This design was run with modified .lib files in place of the original ASAP7 PDK's. Gate delays, capacitances and power were changed (see the excerpt below), so these are not the results of the original ASAP7. The PDK's .lef, .gds and wire RC files are unchanged.

===== src/rtl/noc_packetizer.sv =====
// NoC packetizer: turns a packet request (destination + length) and a stream
// of payload words into a head/body/tail flit sequence. Flits go out through
// one output register that can be reloaded in the same cycle it drains, so a
// packet streams at one flit per cycle.
module noc_packetizer (
    input  logic        clk,
    input  logic        rst,
    input  logic        req_valid,
    output logic        req_ready,
    input  logic [29:0] req_dest_x,
    input  logic [29:0] req_dest_y,
    input  logic [3:0]  req_len,
    input  logic        pay_valid,
    output logic        pay_ready,
    input  logic [63:0] pay_data,
    output logic        flit_valid,
    input  logic        flit_ready,
    output logic [63:0] flit_data,
    output logic [1:0]  flit_type,
    output logic        busy,
    output logic [15:0] pkt_count
);

    typedef enum logic {
        IDLE = 1'b0,
        BODY = 1'b1
    } state_t;

    localparam logic [1:0] TYPE_HEAD      = 2'b00;
    localparam logic [1:0] TYPE_BODY      = 2'b01;
    localparam logic [1:0] TYPE_TAIL      = 2'b10;
    localparam logic [1:0] TYPE_HEAD_TAIL = 2'b11;

    state_t     state_reg;
    logic [3:0] rem_reg;

    logic out_free;
    logic req_fire;
    logic pay_fire;
    logic flit_fire;

    // The output register can take a new flit if it is empty or draining now.
    assign out_free  = !flit_valid || flit_ready;
    assign req_ready = (state_reg == IDLE) && out_free;
    assign pay_ready = (state_reg == BODY) && out_free;
    assign req_fire  = req_valid && req_ready;
    assign pay_fire  = pay_valid && pay_ready;
    assign flit_fire = flit_valid && flit_ready;
    assign busy      = (state_reg == BODY) || flit_valid;

    // Packet FSM, output flit register and completed-packet counter.
    always_ff @(posedge clk or posedge rst) begin
        if (rst) begin
            state_reg  <= IDLE;
            rem_reg    <= 4'd0;
            flit_valid <= 1'b0;
            flit_data  <= 64'd0;
            flit_type  <= TYPE_HEAD;
            pkt_count  <= 16'd0;
        end else begin
            // A packet completes when its tail (or single head+tail) flit is taken.
            if (flit_fire && flit_type[1]) begin
                pkt_count <= pkt_count + 16'd1;
            end

            if (req_fire) begin
                flit_valid <= 1'b1;
                flit_data  <= {4'b0000, req_dest_y, req_dest_x};
                if (req_len == 4'd0) begin
                    flit_type <= TYPE_HEAD_TAIL;
                end else begin
                    flit_type <= TYPE_HEAD;
                    rem_reg   <= req_len;
                    state_reg <= BODY;
                end
            end else if (pay_fire) begin
                flit_valid <= 1'b1;
                flit_data  <= pay_data;
                rem_reg    <= rem_reg - 4'd1;
                if (rem_reg == 4'd1) begin
                    flit_type <= TYPE_TAIL;
                    state_reg <= IDLE;
                end else begin
                    flit_type <= TYPE_BODY;
                end
            end else if (flit_fire) begin
                // Drained with nothing to replace it: register becomes empty.
                flit_valid <= 1'b0;
            end
        end
    end

endmodule


===== config.mk =====
export PLATFORM = asap7
export DESIGN_NAME = noc_packetizer
export DESIGN_NICKNAME = d
export VERILOG_FILES = /design/src/rtl/noc_packetizer.sv
export SDC_FILE = /design/constraint.sdc
export NUM_CORES = 1
export LEC_CHECK = 0
export ABC_AREA = 1
export BUFFER_PORTS_ARGS = -buffer_cell BUFx3_ASAP7_75t_R
export CAP_MARGIN = 40
export CORE_ASPECT_RATIO = 1.1
export CORE_MARGIN = 1.5
export CORE_UTILIZATION = 45
export CORNER = WC
export DETAILED_ROUTE_END_ITERATION = 16
export PLACE_DENSITY = 0.86
export SETUP_SLACK_MARGIN = 5.0
export SYNTH_ARGS = -nofsm -noshare
export SYNTH_HDL_FRONTEND = slang
export SYNTH_SLANG_ARGS = --single-unit
export WC_NLDM_LIB_FILES = /design/modified/asap7sc7p5t_AO_RVT_SS_nldm_211120.lib /design/modified/asap7sc7p5t_INVBUF_RVT_SS_nldm_220122.lib /design/modified/asap7sc7p5t_OA_RVT_SS_nldm_211120.lib /design/modified/asap7sc7p5t_SIMPLE_RVT_SS_nldm_211120.lib /design/modified/asap7sc7p5t_SEQ_RVT_SS_nldm_220123.lib

===== constraint.sdc =====
# times in ps, capacitances in fF
create_clock -name clk -period 435 [get_ports clk]
set_input_delay 65.25 -clock clk [delete_from_list [all_inputs] [get_ports clk]]
set_output_delay 65.25 -clock clk [all_outputs]
set_load 3 [all_outputs]

===== asap7_excerpts/config.mk =====
# Excerpt of asap7/config.mk
# The design's config.mk overrides what is set with ?=.
export DONT_USE_CELLS          = *x1p*_ASAP7* *xp*_ASAP7*
export DONT_USE_CELLS          += SDF* ICG*
export IO_PLACER_H             ?= M4
export IO_PLACER_V             ?= M5
export MIN_ROUTING_LAYER       ?= M2
export MIN_CLK_ROUTING_LAYER   ?= M4
export MAX_ROUTING_LAYER       ?= M7

===== asap7_excerpts/tech.lef =====
# Excerpt of asap7/lef/asap7_tech_1x_201209.lef
LAYER M1
  TYPE ROUTING ;
  DIRECTION VERTICAL ;
  PITCH 0.036 ;
  WIDTH 0.018 ;
END M1
LAYER M2
  TYPE ROUTING ;
  DIRECTION HORIZONTAL ;
  WIDTH 0.018 ;
  PITCH 0.045 0.036 ;
END M2
LAYER M3
  TYPE ROUTING ;
  DIRECTION VERTICAL ;
  PITCH 0.036 ;
  WIDTH 0.018 ;
END M3
LAYER M4
  TYPE ROUTING ;
  DIRECTION HORIZONTAL ;
  PITCH 0.048 ;
  WIDTH 0.024 ;
END M4
LAYER M5
  TYPE ROUTING ;
  DIRECTION VERTICAL ;
  PITCH 0.048 ;
  WIDTH 0.024 ;
END M5
LAYER M6
  TYPE ROUTING ;
  DIRECTION HORIZONTAL ;
  PITCH 0.064 ;
  WIDTH 0.032 ;
END M6
LAYER M7
  TYPE ROUTING ;
  DIRECTION VERTICAL ;
  PITCH 0.064 ;
  WIDTH 0.032 ;
  TYPE ROUTING ;
  DIRECTION VERTICAL ;
END M7
# Excerpt of asap7/lef/asap7sc7p5t_28_R_1x_220121a.lef
SITE asap7sc7p5t
  CLASS CORE ;
  SIZE 0.054 BY 0.270 ;
END asap7sc7p5t

===== asap7_excerpts/setRC.tcl =====
# Excerpt of asap7/setRC.tcl
# kohm/um and fF/um, for estimates until the routed wires are extracted.
set_layer_rc -layer M2 -resistance 4.62311E-02 -capacitance 1.84542E-01
set_layer_rc -layer M3 -resistance 3.63251E-02 -capacitance 1.53955E-01
set_layer_rc -layer M4 -resistance 2.03083E-02 -capacitance 1.89434E-01
set_layer_rc -layer M5 -resistance 1.93005E-02 -capacitance 1.71593E-01
set_layer_rc -layer M6 -resistance 1.18619E-02 -capacitance 1.76146E-01
set_layer_rc -layer M7 -resistance 1.25311E-02 -capacitance 1.47030E-01
set_wire_rc -signal -resistance 3.23151E-02 -capacitance 1.73323E-01
set_wire_rc -clock -resistance 5.13971E-02 -capacitance 1.44549E-01

===== asap7_excerpts/modified/cells.lib =====
/* Modified .lib (not the original ASAP7 values) */
/* Excerpt of the modified library that the flow read. Cells: for some kinds of gate, the type with
   the most total area after synthesis. Some cells of the worst setup path after synthesis are
   included. Some of that path's arcs have their delay table, with only the index points near the
   path's slews and loads. Further tables are examples, with their first few index points only.
   Units and nominal conditions, the same in each file, are given once. Everything else is left out.
   */
/* /design/modified/asap7sc7p5t_AO_RVT_SS_nldm_211120.lib (modified) */
library (asap7sc7p5t_AO_RVT_SS_nldm_211120) {
  delay_model : table_lookup;
  capacitive_load_unit (1,ff);
  leakage_power_unit : "1pW";
  time_unit : "1ps";
  voltage_unit : "1V";
  nom_voltage : 0.63;
  lu_table_template (delay_template_7x7_x1) {
    variable_1 : input_net_transition;
    variable_2 : total_output_net_capacitance;
  }
  cell (AO21x1_ASAP7_75t_R) {
    area : 0.08748;
    leakage_power () {
      value : 781.829;
    }
    pin (Y) {
      direction : output;
      function : "(A1 * A2) + (B)";
      timing () {
        related_pin : "A1";
        timing_sense : positive_unate;
        timing_type : combinational;
        cell_rise (delay_template_7x7_x1) {
          index_1 ("5, 10");
          index_2 ("0.72, 1.44, 2.88");
          values ( \
            "26.7381, 32.4278, 42.9105", \
            "28.1064, 33.7995, 44.2806" \
          );
        }
      }
    }
    pin (A1) {
      direction : input;
      capacitance : 0.565957;
    }
    pin (A2) {
      direction : input;
      capacitance : 0.581077;
    }
    pin (B) {
      direction : input;
      capacitance : 0.582055;
    }
  }
}
/* /design/modified/asap7sc7p5t_INVBUF_RVT_SS_nldm_220122.lib (modified) */
library (asap7sc7p5t_INVBUF_RVT_SS_nldm_211120) {
  lu_table_template (delay_template_7x7_x1) {
    variable_1 : input_net_transition;
    variable_2 : total_output_net_capacitance;
  }
  power_lut_template (power_template_7x7_x1) {
    variable_1 : input_transition_time;
    variable_2 : total_output_net_capacitance;
  }
  cell (BUFx12f_ASAP7_75t_R) {
    area : 0.26244;
    leakage_power () {
      value : 7128.7;
    }
    pin (Y) {
      direction : output;
      function : "A";
      timing () {
        related_pin : "A";
        timing_sense : positive_unate;
        timing_type : combinational;
        cell_rise (delay_template_7x7_x1) {
          index_1 ("20, 40");
          index_2 ("5.76, 11.52, 23.04");
          values ( \
            "26.4584, 30.3715, 37.3318", \
            "32.95, 36.8993, 43.8158" \
          );
        }
      }
    }
    pin (A) {
      direction : input;
      capacitance : 2.34985;
    }
  }
  cell (INVx1_ASAP7_75t_R) {
    area : 0.04374;
    leakage_power () {
      value : 586.941;
    }
    pin (Y) {
      direction : output;
      function : "!A";
      internal_power () {
        related_pin : "A";
        rise_power (power_template_7x7_x1) {
          index_1 ("5, 10");
          index_2 ("0.72, 1.44, 2.88");
          values ( \
            "0.147653, 0.149932, 0.151552", \
            "0.143432, 0.146681, 0.148591" \
          );
        }
      }
    }
    pin (A) {
      direction : input;
      capacitance : 0.451437;
    }
  }
  cell (INVx2_ASAP7_75t_R) {
    area : 0.05832;
    pin (Y) {
      direction : output;
      function : "!A";
      timing () {
        related_pin : "A";
        timing_sense : negative_unate;
        timing_type : combinational;
        cell_rise (delay_template_7x7_x1) {
          index_1 ("20, 40, 80");
          index_2 ("1.44, 2.88, 5.76");
          values ( \
            "12.6984, 17.0621, 25.2285", \
            "16.8113, 22.9178, 31.8248", \
            "22.2088, 30.6687, 43.2108" \
          );
        }
      }
    }
    pin (A) {
      direction : input;
      capacitance : 0.865301;
    }
  }
}
/* /design/modified/asap7sc7p5t_OA_RVT_SS_nldm_211120.lib (modified) */
library (asap7sc7p5t_OA_RVT_SS_nldm_211120) {
  lu_table_template (delay_template_7x7_x1) {
    variable_1 : input_net_transition;
    variable_2 : total_output_net_capacitance;
  }
  cell (OAI21x1_ASAP7_75t_R) {
    area : 0.11664;
    leakage_power () {
      value : 1622.83;
    }
    pin (Y) {
      direction : output;
      function : "(!A1 * !A2) + (!B)";
      timing () {
        related_pin : "A1";
        timing_sense : negative_unate;
        timing_type : combinational;
        cell_rise (delay_template_7x7_x1) {
          index_1 ("5, 10");
          index_2 ("0.72, 1.44, 2.88");
          values ( \
            "25.8417, 33.838, 49.585", \
            "28.2542, 36.2125, 52.0727" \
          );
        }
      }
    }
    pin (A1) {
      direction : input;
      capacitance : 0.802027;
    }
    pin (A2) {
      direction : input;
      capacitance : 0.682006;
    }
    pin (B) {
      direction : input;
      capacitance : 0.910697;
    }
  }
}
/* /design/modified/asap7sc7p5t_SIMPLE_RVT_SS_nldm_211120.lib (modified) */
library (asap7sc7p5t_SIMPLE_RVT_SS_nldm_211120) {
  lu_table_template (delay_template_7x7_x1) {
    variable_1 : input_net_transition;
    variable_2 : total_output_net_capacitance;
  }
  power_lut_template (power_template_7x7_x1) {
    variable_1 : input_transition_time;
    variable_2 : total_output_net_capacitance;
  }
  cell (AND2x2_ASAP7_75t_R) {
    area : 0.08748;
    leakage_power () {
      value : 2235.88;
    }
    pin (Y) {
      direction : output;
      function : "(A * B)";
      timing () {
        related_pin : "A";
        timing_sense : positive_unate;
        timing_type : combinational;
        cell_rise (delay_template_7x7_x1) {
          index_1 ("5, 10");
          index_2 ("1.44, 2.88, 5.76");
          values ( \
            "30.3148, 36.3933, 47.0993", \
            "31.8425, 37.9179, 48.6314" \
          );
        }
      }
    }
    pin (A) {
      direction : input;
      capacitance : 0.451971;
    }
    pin (B) {
      direction : input;
      capacitance : 0.495292;
    }
  }
  cell (NAND2x1_ASAP7_75t_R) {
    area : 0.08748;
    leakage_power () {
      value : 1019.9;
    }
    pin (Y) {
      direction : output;
      function : "(!A) + (!B)";
      internal_power () {
        related_pin : "B";
        rise_power (power_template_7x7_x1) {
          index_1 ("5, 10");
          index_2 ("0.72, 1.44, 2.88");
          values ( \
            "0.176511, 0.182032, 0.186048", \
            "0.169261, 0.176174, 0.180962" \
          );
        }
      }
    }
    pin (A) {
      direction : input;
      capacitance : 0.73067;
    }
    pin (B) {
      direction : input;
      capacitance : 0.730311;
    }
  }
  cell (NAND2x2_ASAP7_75t_R) {
    area : 0.1458;
    pin (Y) {
      direction : output;
      function : "(!A) + (!B)";
      timing () {
        related_pin : "B";
        timing_sense : negative_unate;
        timing_type : combinational;
        cell_fall (delay_template_7x7_x1) {
          index_1 ("40, 80");
          index_2 ("2.88, 5.76");
          values ( \
            "20.8041, 27.9766", \
            "27.1161, 36.9283" \
          );
        }
      }
    }
    pin (A) {
      direction : input;
      capacitance : 1.41506;
    }
    pin (B) {
      direction : input;
      capacitance : 1.50965;
    }
  }
  cell (NOR2x1_ASAP7_75t_R) {
    area : 0.08748;
    leakage_power () {
      value : 879.144;
    }
    pin (Y) {
      direction : output;
      function : "(!A * !B)";
    }
    pin (A) {
      direction : input;
      capacitance : 0.770968;
    }
    pin (B) {
      direction : input;
      capacitance : 0.783636;
    }
  }
  cell (NOR2x2_ASAP7_75t_R) {
    area : 0.1458;
    pin (Y) {
      direction : output;
      function : "(!A * !B)";
      timing () {
        related_pin : "A";
        timing_sense : negative_unate;
        timing_type : combinational;
        cell_rise (delay_template_7x7_x1) {
          index_1 ("80, 160, 320");
          index_2 ("2.88, 5.76, 11.52");
          values ( \
            "30.5508, 41.4607, 60.0925", \
            "36.7969, 50.9214, 73.8794", \
            "42.8798, 62.1639, 91.9473" \
          );
        }
      }
    }
    pin (A) {
      direction : input;
      capacitance : 1.48431;
    }
    pin (B) {
      direction : input;
      capacitance : 1.58032;
    }
  }
  cell (OR2x2_ASAP7_75t_R) {
    area : 0.08748;
    leakage_power () {
      value : 1818.61;
    }
    pin (Y) {
      direction : output;
      function : "(A) + (B)";
      timing () {
        related_pin : "A";
        timing_sense : positive_unate;
        timing_type : combinational;
        cell_rise (delay_template_7x7_x1) {
          index_1 ("5, 10, 20");
          index_2 ("1.44, 2.88");
          values ( \
            "28.36, 34.1287", \
            "30.4073, 36.1705", \
            "34.2863, 40.0347" \
          );
        }
      }
    }
    pin (A) {
      direction : input;
      capacitance : 0.397349;
    }
    pin (B) {
      direction : input;
      capacitance : 0.40893;
    }
  }
  cell (TIEHIx1_ASAP7_75t_R) {
    area : 0.04374;
    leakage_power () {
      value : 1.00438;
    }
    pin (H) {
      direction : output;
      function : "1";
    }
  }
  cell (XOR2x2_ASAP7_75t_R) {
    area : 0.16038;
    leakage_power () {
      value : 1612.85;
    }
    pin (Y) {
      direction : output;
      function : "(A * !B) + (!A * B)";
      timing () {
        related_pin : "A";
        timing_sense : positive_unate;
        timing_type : combinational;
        when : "!B";
        cell_rise (delay_template_7x7_x1) {
          index_1 ("5, 10, 20");
          index_2 ("1.44, 2.88, 5.76");
          values ( \
            "36.9321, 43.7584, 55.5202", \
            "38.5606, 45.3723, 57.1257", \
            "41.3659, 48.1774, 59.9119" \
          );
        }
      }
    }
    pin (A) {
      direction : input;
      capacitance : 0.610024;
    }
    pin (B) {
      direction : input;
      capacitance : 0.648832;
    }
  }
}
/* /design/modified/asap7sc7p5t_SEQ_RVT_SS_nldm_220123.lib (modified) */
library (asap7sc7p5t_SEQ_RVT_SS_nldm_220123) {
  lu_table_template (delay_template_7x7) {
    variable_1 : input_net_transition;
    variable_2 : total_output_net_capacitance;
  }
  power_lut_template (passive_power_template_7x1) {
    variable_1 : input_transition_time;
  }
  cell (DFFASRHQNx1_ASAP7_75t_R) {
    area : 0.37908;
    leakage_power () {
      value : 1842.02;
    }
    pin (QN) {
      direction : output;
      function : "IQN";
      timing () {
        related_pin : "CLK";
        timing_sense : non_unate;
        timing_type : rising_edge;
        cell_fall (delay_template_7x7) {
          index_1 ("5, 10");
          index_2 ("2.88, 5.76");
          values ( \
            "146.491, 175.466", \
            "149.107, 178.063" \
          );
        }
      }
    }
    pin (CLK) {
      direction : input;
      capacitance : 0.381904;
      internal_power () {
        when : "(!D * !RESETN * !SETN * !QN)";
        rise_power (passive_power_template_7x1) {
          index_1 ("5, 10, 20");
          values ( \
            "0.333261, 0.330793, 0.326883" \
          );
        }
      }
    }
    pin (D) {
      direction : input;
      capacitance : 0.464474;
    }
    pin (RESETN) {
      direction : input;
      capacitance : 0.619542;
    }
    pin (SETN) {
      direction : input;
      capacitance : 0.903241;
    }
    ff (IQN,IQNN) {
      clear : "!SETN";
      clocked_on : "CLK";
      next_state : "!D";
      preset : "!RESETN";
    }
  }
}

# results with the modified .lib
# The excerpt's cells in the synthesized netlist
[synth_cells_by_type]
columns = ["lib_cell", "count", "total_area_um2"]
rows = [
  ["DFFASRHQNx1", 88, 33.359],
  ["NAND2x1", 116, 10.148],
  ["NAND2x2", 53, 7.727],
  ["INVx1", 118, 5.161],
  ["NOR2x1", 52, 4.549],
  ["AO21x1", 49, 4.287],
  ["OAI21x1", 21, 2.449],
  ["OR2x2", 27, 2.362],
  ["BUFx12f", 6, 1.575],
  ["XOR2x2", 8, 1.283],
  ["AND2x2", 13, 1.137],
  ["NOR2x2", 3, 0.437],
  ["INVx2", 2, 0.117],
  ["TIEHIx1", 1, 0.044],
  ["other types (11)", 95, 12.203],
  ["total", 652, 86.838],
]

# Worst setup path after synthesis, arc by arc
# No wires, ideal clock.
[synth_path_start]
kind = "flip-flop to flip-flop"
launch_clk_at_ps = 0.0
[synth_path_arcs]
columns = ["lib_cell", "pins", "edges", "input_transition_ps", "fanout", "output_load_fF", "cell_delay_ps", "out_arrival_ps"]
rows = [
  ["DFFASRHQNx1", "CLK->QN", "rise->fall", 0.0, 4, 3.45, 149.6, 149.6],
  ["NOR2x2", "A->Y", "fall->rise", 92.2, 4, 4.60, 38.3, 187.9],
  ["NOR2x2", "B->Y", "rise->fall", 47.7, 9, 5.93, 33.6, 221.5],
  ["NAND2x2", "B->Y", "fall->rise", 47.5, 6, 4.88, 35.3, 256.8],
  ["NAND2x2", "B->Y", "rise->fall", 43.5, 8, 5.72, 28.7, 285.4],
  ["INVx2", "A->Y", "fall->rise", 34.1, 2, 2.98, 21.5, 307.0],
  ["BUFx12f", "A->Y", "rise->rise", 25.8, 10, 14.76, 34.2, 341.2],
  ["BUFx12f", "A->Y", "rise->rise", 25.3, 10, 7.30, 29.2, 370.4],
  ["NAND2x1", "B->Y", "rise->fall", 16.1, 1, 1.37, 14.2, 384.6],
  ["NAND2x2", "A->Y", "fall->rise", 21.2, 1, 0.46, 15.7, 400.4],
]
[synth_capture]
arrival_time_ps = 400.4
t_required_ps = 384.9
setup_slack_ps = -15.4

# results with the modified .lib
==> qor.yml <==
timing:
  fin_crit_sh: 1.018
  slew_violations: 0
  fin_skew_ps: 5.861
  worst_hold_slack_ps: 3.562
  rsz0062_at_grt: "true"
  fmax_ghz: 2.259
  hold_violations: 0
  period_minus_slack_ps: 442.7
  slew-limit-headroom: 0.4714
  worst_pin_slew_ps: 169.2
  worst_slack_ps: -7.662
  setup_viol: 24
floorplan:
  io_pins: 219
  start_util: 0.4587
  die_width_um: 16.25
  core_um2: 189.3
  rows: 53
  die_h_um: 17.57
  die_area_um2: 285.4
drt:
  drt-m2-wl_um: 757
  drc: 0
  routed_via_density: 5.930
  num_vias: 6820
  route.m4.wl_um: 239
  wl_m3_mm: 1.066
  wl_mm: 2.248
  drtAntennaViolNets: 0
  drt-pass1-iter-count: 3
  dr.first_iter.drc_count: 110
  wl_per_cell_um: 1.955
setup_path:
  cp-start-kind: "register"
  crit_arrival_ps: 501
  end_kind: "register"
  critical_path_required_ps: 494
  cp_max_fo: 8
  crit_top_cell: "NAND2x2"
  path_cells: "NOR2x2 > NOR2x2 > NAND2x2 > NAND2x2 > BUFx6f > INVx6 > BUFx12f > NAND2x1 > NAND2x2"
  crit_type: "reg -> reg"
  cpMaxStageDelayCell: "DFFASRHQNx1"
  critPathMaxStageDelay_ps: 153
cells_and_area:
  layout-drive-gt1-share: 0.4511
  antenna_cells: 0
  largest_reg_flops: 64
  area_growth_pct: 43.82
  finalNetCount: 1172
yosys:
  async_flop_share: 1.000
  avgSynthCellArea_um2: 0.1332
  ys_types: 25
  synth_area_um2: 86.84
  synth_warnings: 1
  ys_top_cells_by_count: "INVx1 (118), NAND2x1 (116), DFFASRHQNx1 (88)"
  ys.flop_type: "DFFASRHQNx1"
  synth-seq-cells: 88
  yosysTopAreaCell: "DFFASRHQNx1"
  synth_top_area_frac: 0.3842
  yosysMostFrequentCell: "INVx1"
  ys_seq_area_frac: 0.3842
  synth_area_leaders: "DFFASRHQNx1 (38%), NAND2x1 (12%), NAND2x2 (8.9%)"
  synthCells: 652
outcome:
  outcome: "complete, but fails checks"
  failed_checks: "setup timing"
clocking:
  clock_latency_ps: 95
  clk_path_buf_depth: 2
  clockRootBuffer: "BUFx4"
  cts_tree: "built"
  htree_num_levels: 3
  clkTransAtPathRegs_ps: 39
  clock-sinks: 88
  cts_buffers: 9
placement:
  port_buffers: 218
  globalplace.congestion: 0.5445
  dp_hpwl_mm: 1.605
  place_ws_ps: 5.485
power:
  p_sw_frac: 0.3236
  power_leakage_nw: 923.2
  ir_worst_vdd_mv: 3.590
  seq_power_share: 0.320
  power-per-cell-area_nw_per_um2: 12090
  internal_power_mw: 1.021
  pwr-share-comb: 0.577
  p_switching_mw: 0.4886
  power_frac_clock: 0.102
global_route:
  grt_max_degree: 48
  grt.total_usage: 0.09022
  grt_pass1_vias: 6447
  grt_overflow_total: 0
  grt_first_pass_wirelength_mm: 3.260
hold_path:
  hp-class: "in -> reg"
run:
  maxCapViolCount: 0
## worst paths after layout
check | start | end | slack, ps | depth (start not counted)
worst max register to register | flit_valid | flit_data[24] | -8 | 9
worst max-delay path | flit_valid | flit_data[24] | -8 | 9
max in group asynchronous | rst | flit_data[39] | 244 | 5
worst min-delay path | pay_data[17] | flit_data[17] | 4 | 5
worst min register to register | flit_data[32] | flit_data[32] | 114 | 3
min in group asynchronous | rst | flit_data[48] | 25 | 4
## worst max-delay path, delay by kind of cell, from the launching register on
kind          cells  cell delay, ps
simple gates      6             169
buf+inv           3              79
flops             1             153
## metrics by stage
stage | util | instances | setup TNS (ps) | area (um^2) | total power [mW]
floorplan | - | 739 | -611.9 | 90.83 | 1.017
global placement | 0.5935 | 1062 | 0 | 112.4 | 1.229
detailed placement | 0.5935 | 1062 | 0 | 112.4 | 1.237
CTS | 0.6246 | 1118 | -27.96 | 118.3 | 1.429
global route | 0.6597 | 1150 | -608.9 | 124.9 | 1.556
finish | 0.6597 | 1150 | -39.29 | 124.9 | 1.510
## routing by layer
layer,share of wire,global-route usage
M5,0.082,0.04875
M6,0,0
M4,0.11,0.02928
M3,0.47,0.1760
M2,0.34,0.1899
M7,0,0
## cell families (layout without fill, tap and decap cells)
family	after synthesis	in the layout	synth area share
buffers and inverters	150	455	0.1004
xor gates and xnor gates	9	9	0.01662
AOI/OAI and AO/OA	89	89	0.1054
and+or+nand+nor	315	315	0.3929
DFF	88	88	0.3842
other	1	88	0.0005037
## layout make-up
class | count | area, um^2
tap | 106 | 3.091
sequential | 88 | 33.36
timing repair buffer | 318 | 30.27
tie | 88 | 3.849
inverter | 120 | 5.365
fill | 927 | 64.43
multi-input combinational | 413 | 46.76
clock inverter | 2 | 0.2041
timing repair inverter | 1 | 0.1166
clock buffer | 14 | 1.881
## power groups by stage
stage	Clock (mW)	Combinational [mW]	Sequential, mW
2_1_floorplan	0	0.525	0.492
3_3_place_gp	0	0.738	0.491
3_5_place_dp	0	0.744	0.493
4_1_cts	0.156	0.789	0.484
5_1_grt	0.162	0.907	0.488
6_report	0.154	0.872	0.484
## cell usage in the layout (no fill, tap or decap)
cell type / count
OR3x1: 1
AND2x2: 6
BUFx10: 1
AOI21x1: 12
INVx3: 1
NOR2x2: 7
TIEHIx1: 88
XNOR2x2: 1
NOR2x1: 48
DFFASRHQNx1: 88
BUFx3: 220
NOR3x1: 9
AND4x1: 1
INVx2: 1
BUFx6f: 9
XOR2x2: 8
INVx5: 2
AND2x4: 7
INVx1: 117
AOI22x1: 7
OR2x2: 27
BUFx2: 70
BUFx12f: 17
INVx6: 2
BUFx8: 4
BUFx4: 11
OAI21x1: 21
AND3x1: 4
AO21x1: 49
NAND3x1: 36
NAND2x2: 77
NAND2x1: 92
## what timing repair did
item / CTS / global route
resized for setup: 17 / 80
endpoints found under the hold margin: 62 / 18
setup buffers: 5 / 6
hold buffers: 33 / 20
setup endpoints to repair: 4 / 72
pin swaps: 3 / 34
gates cloned: 2 / 8
No activity file was read; power rests on OpenSTA's default activity.
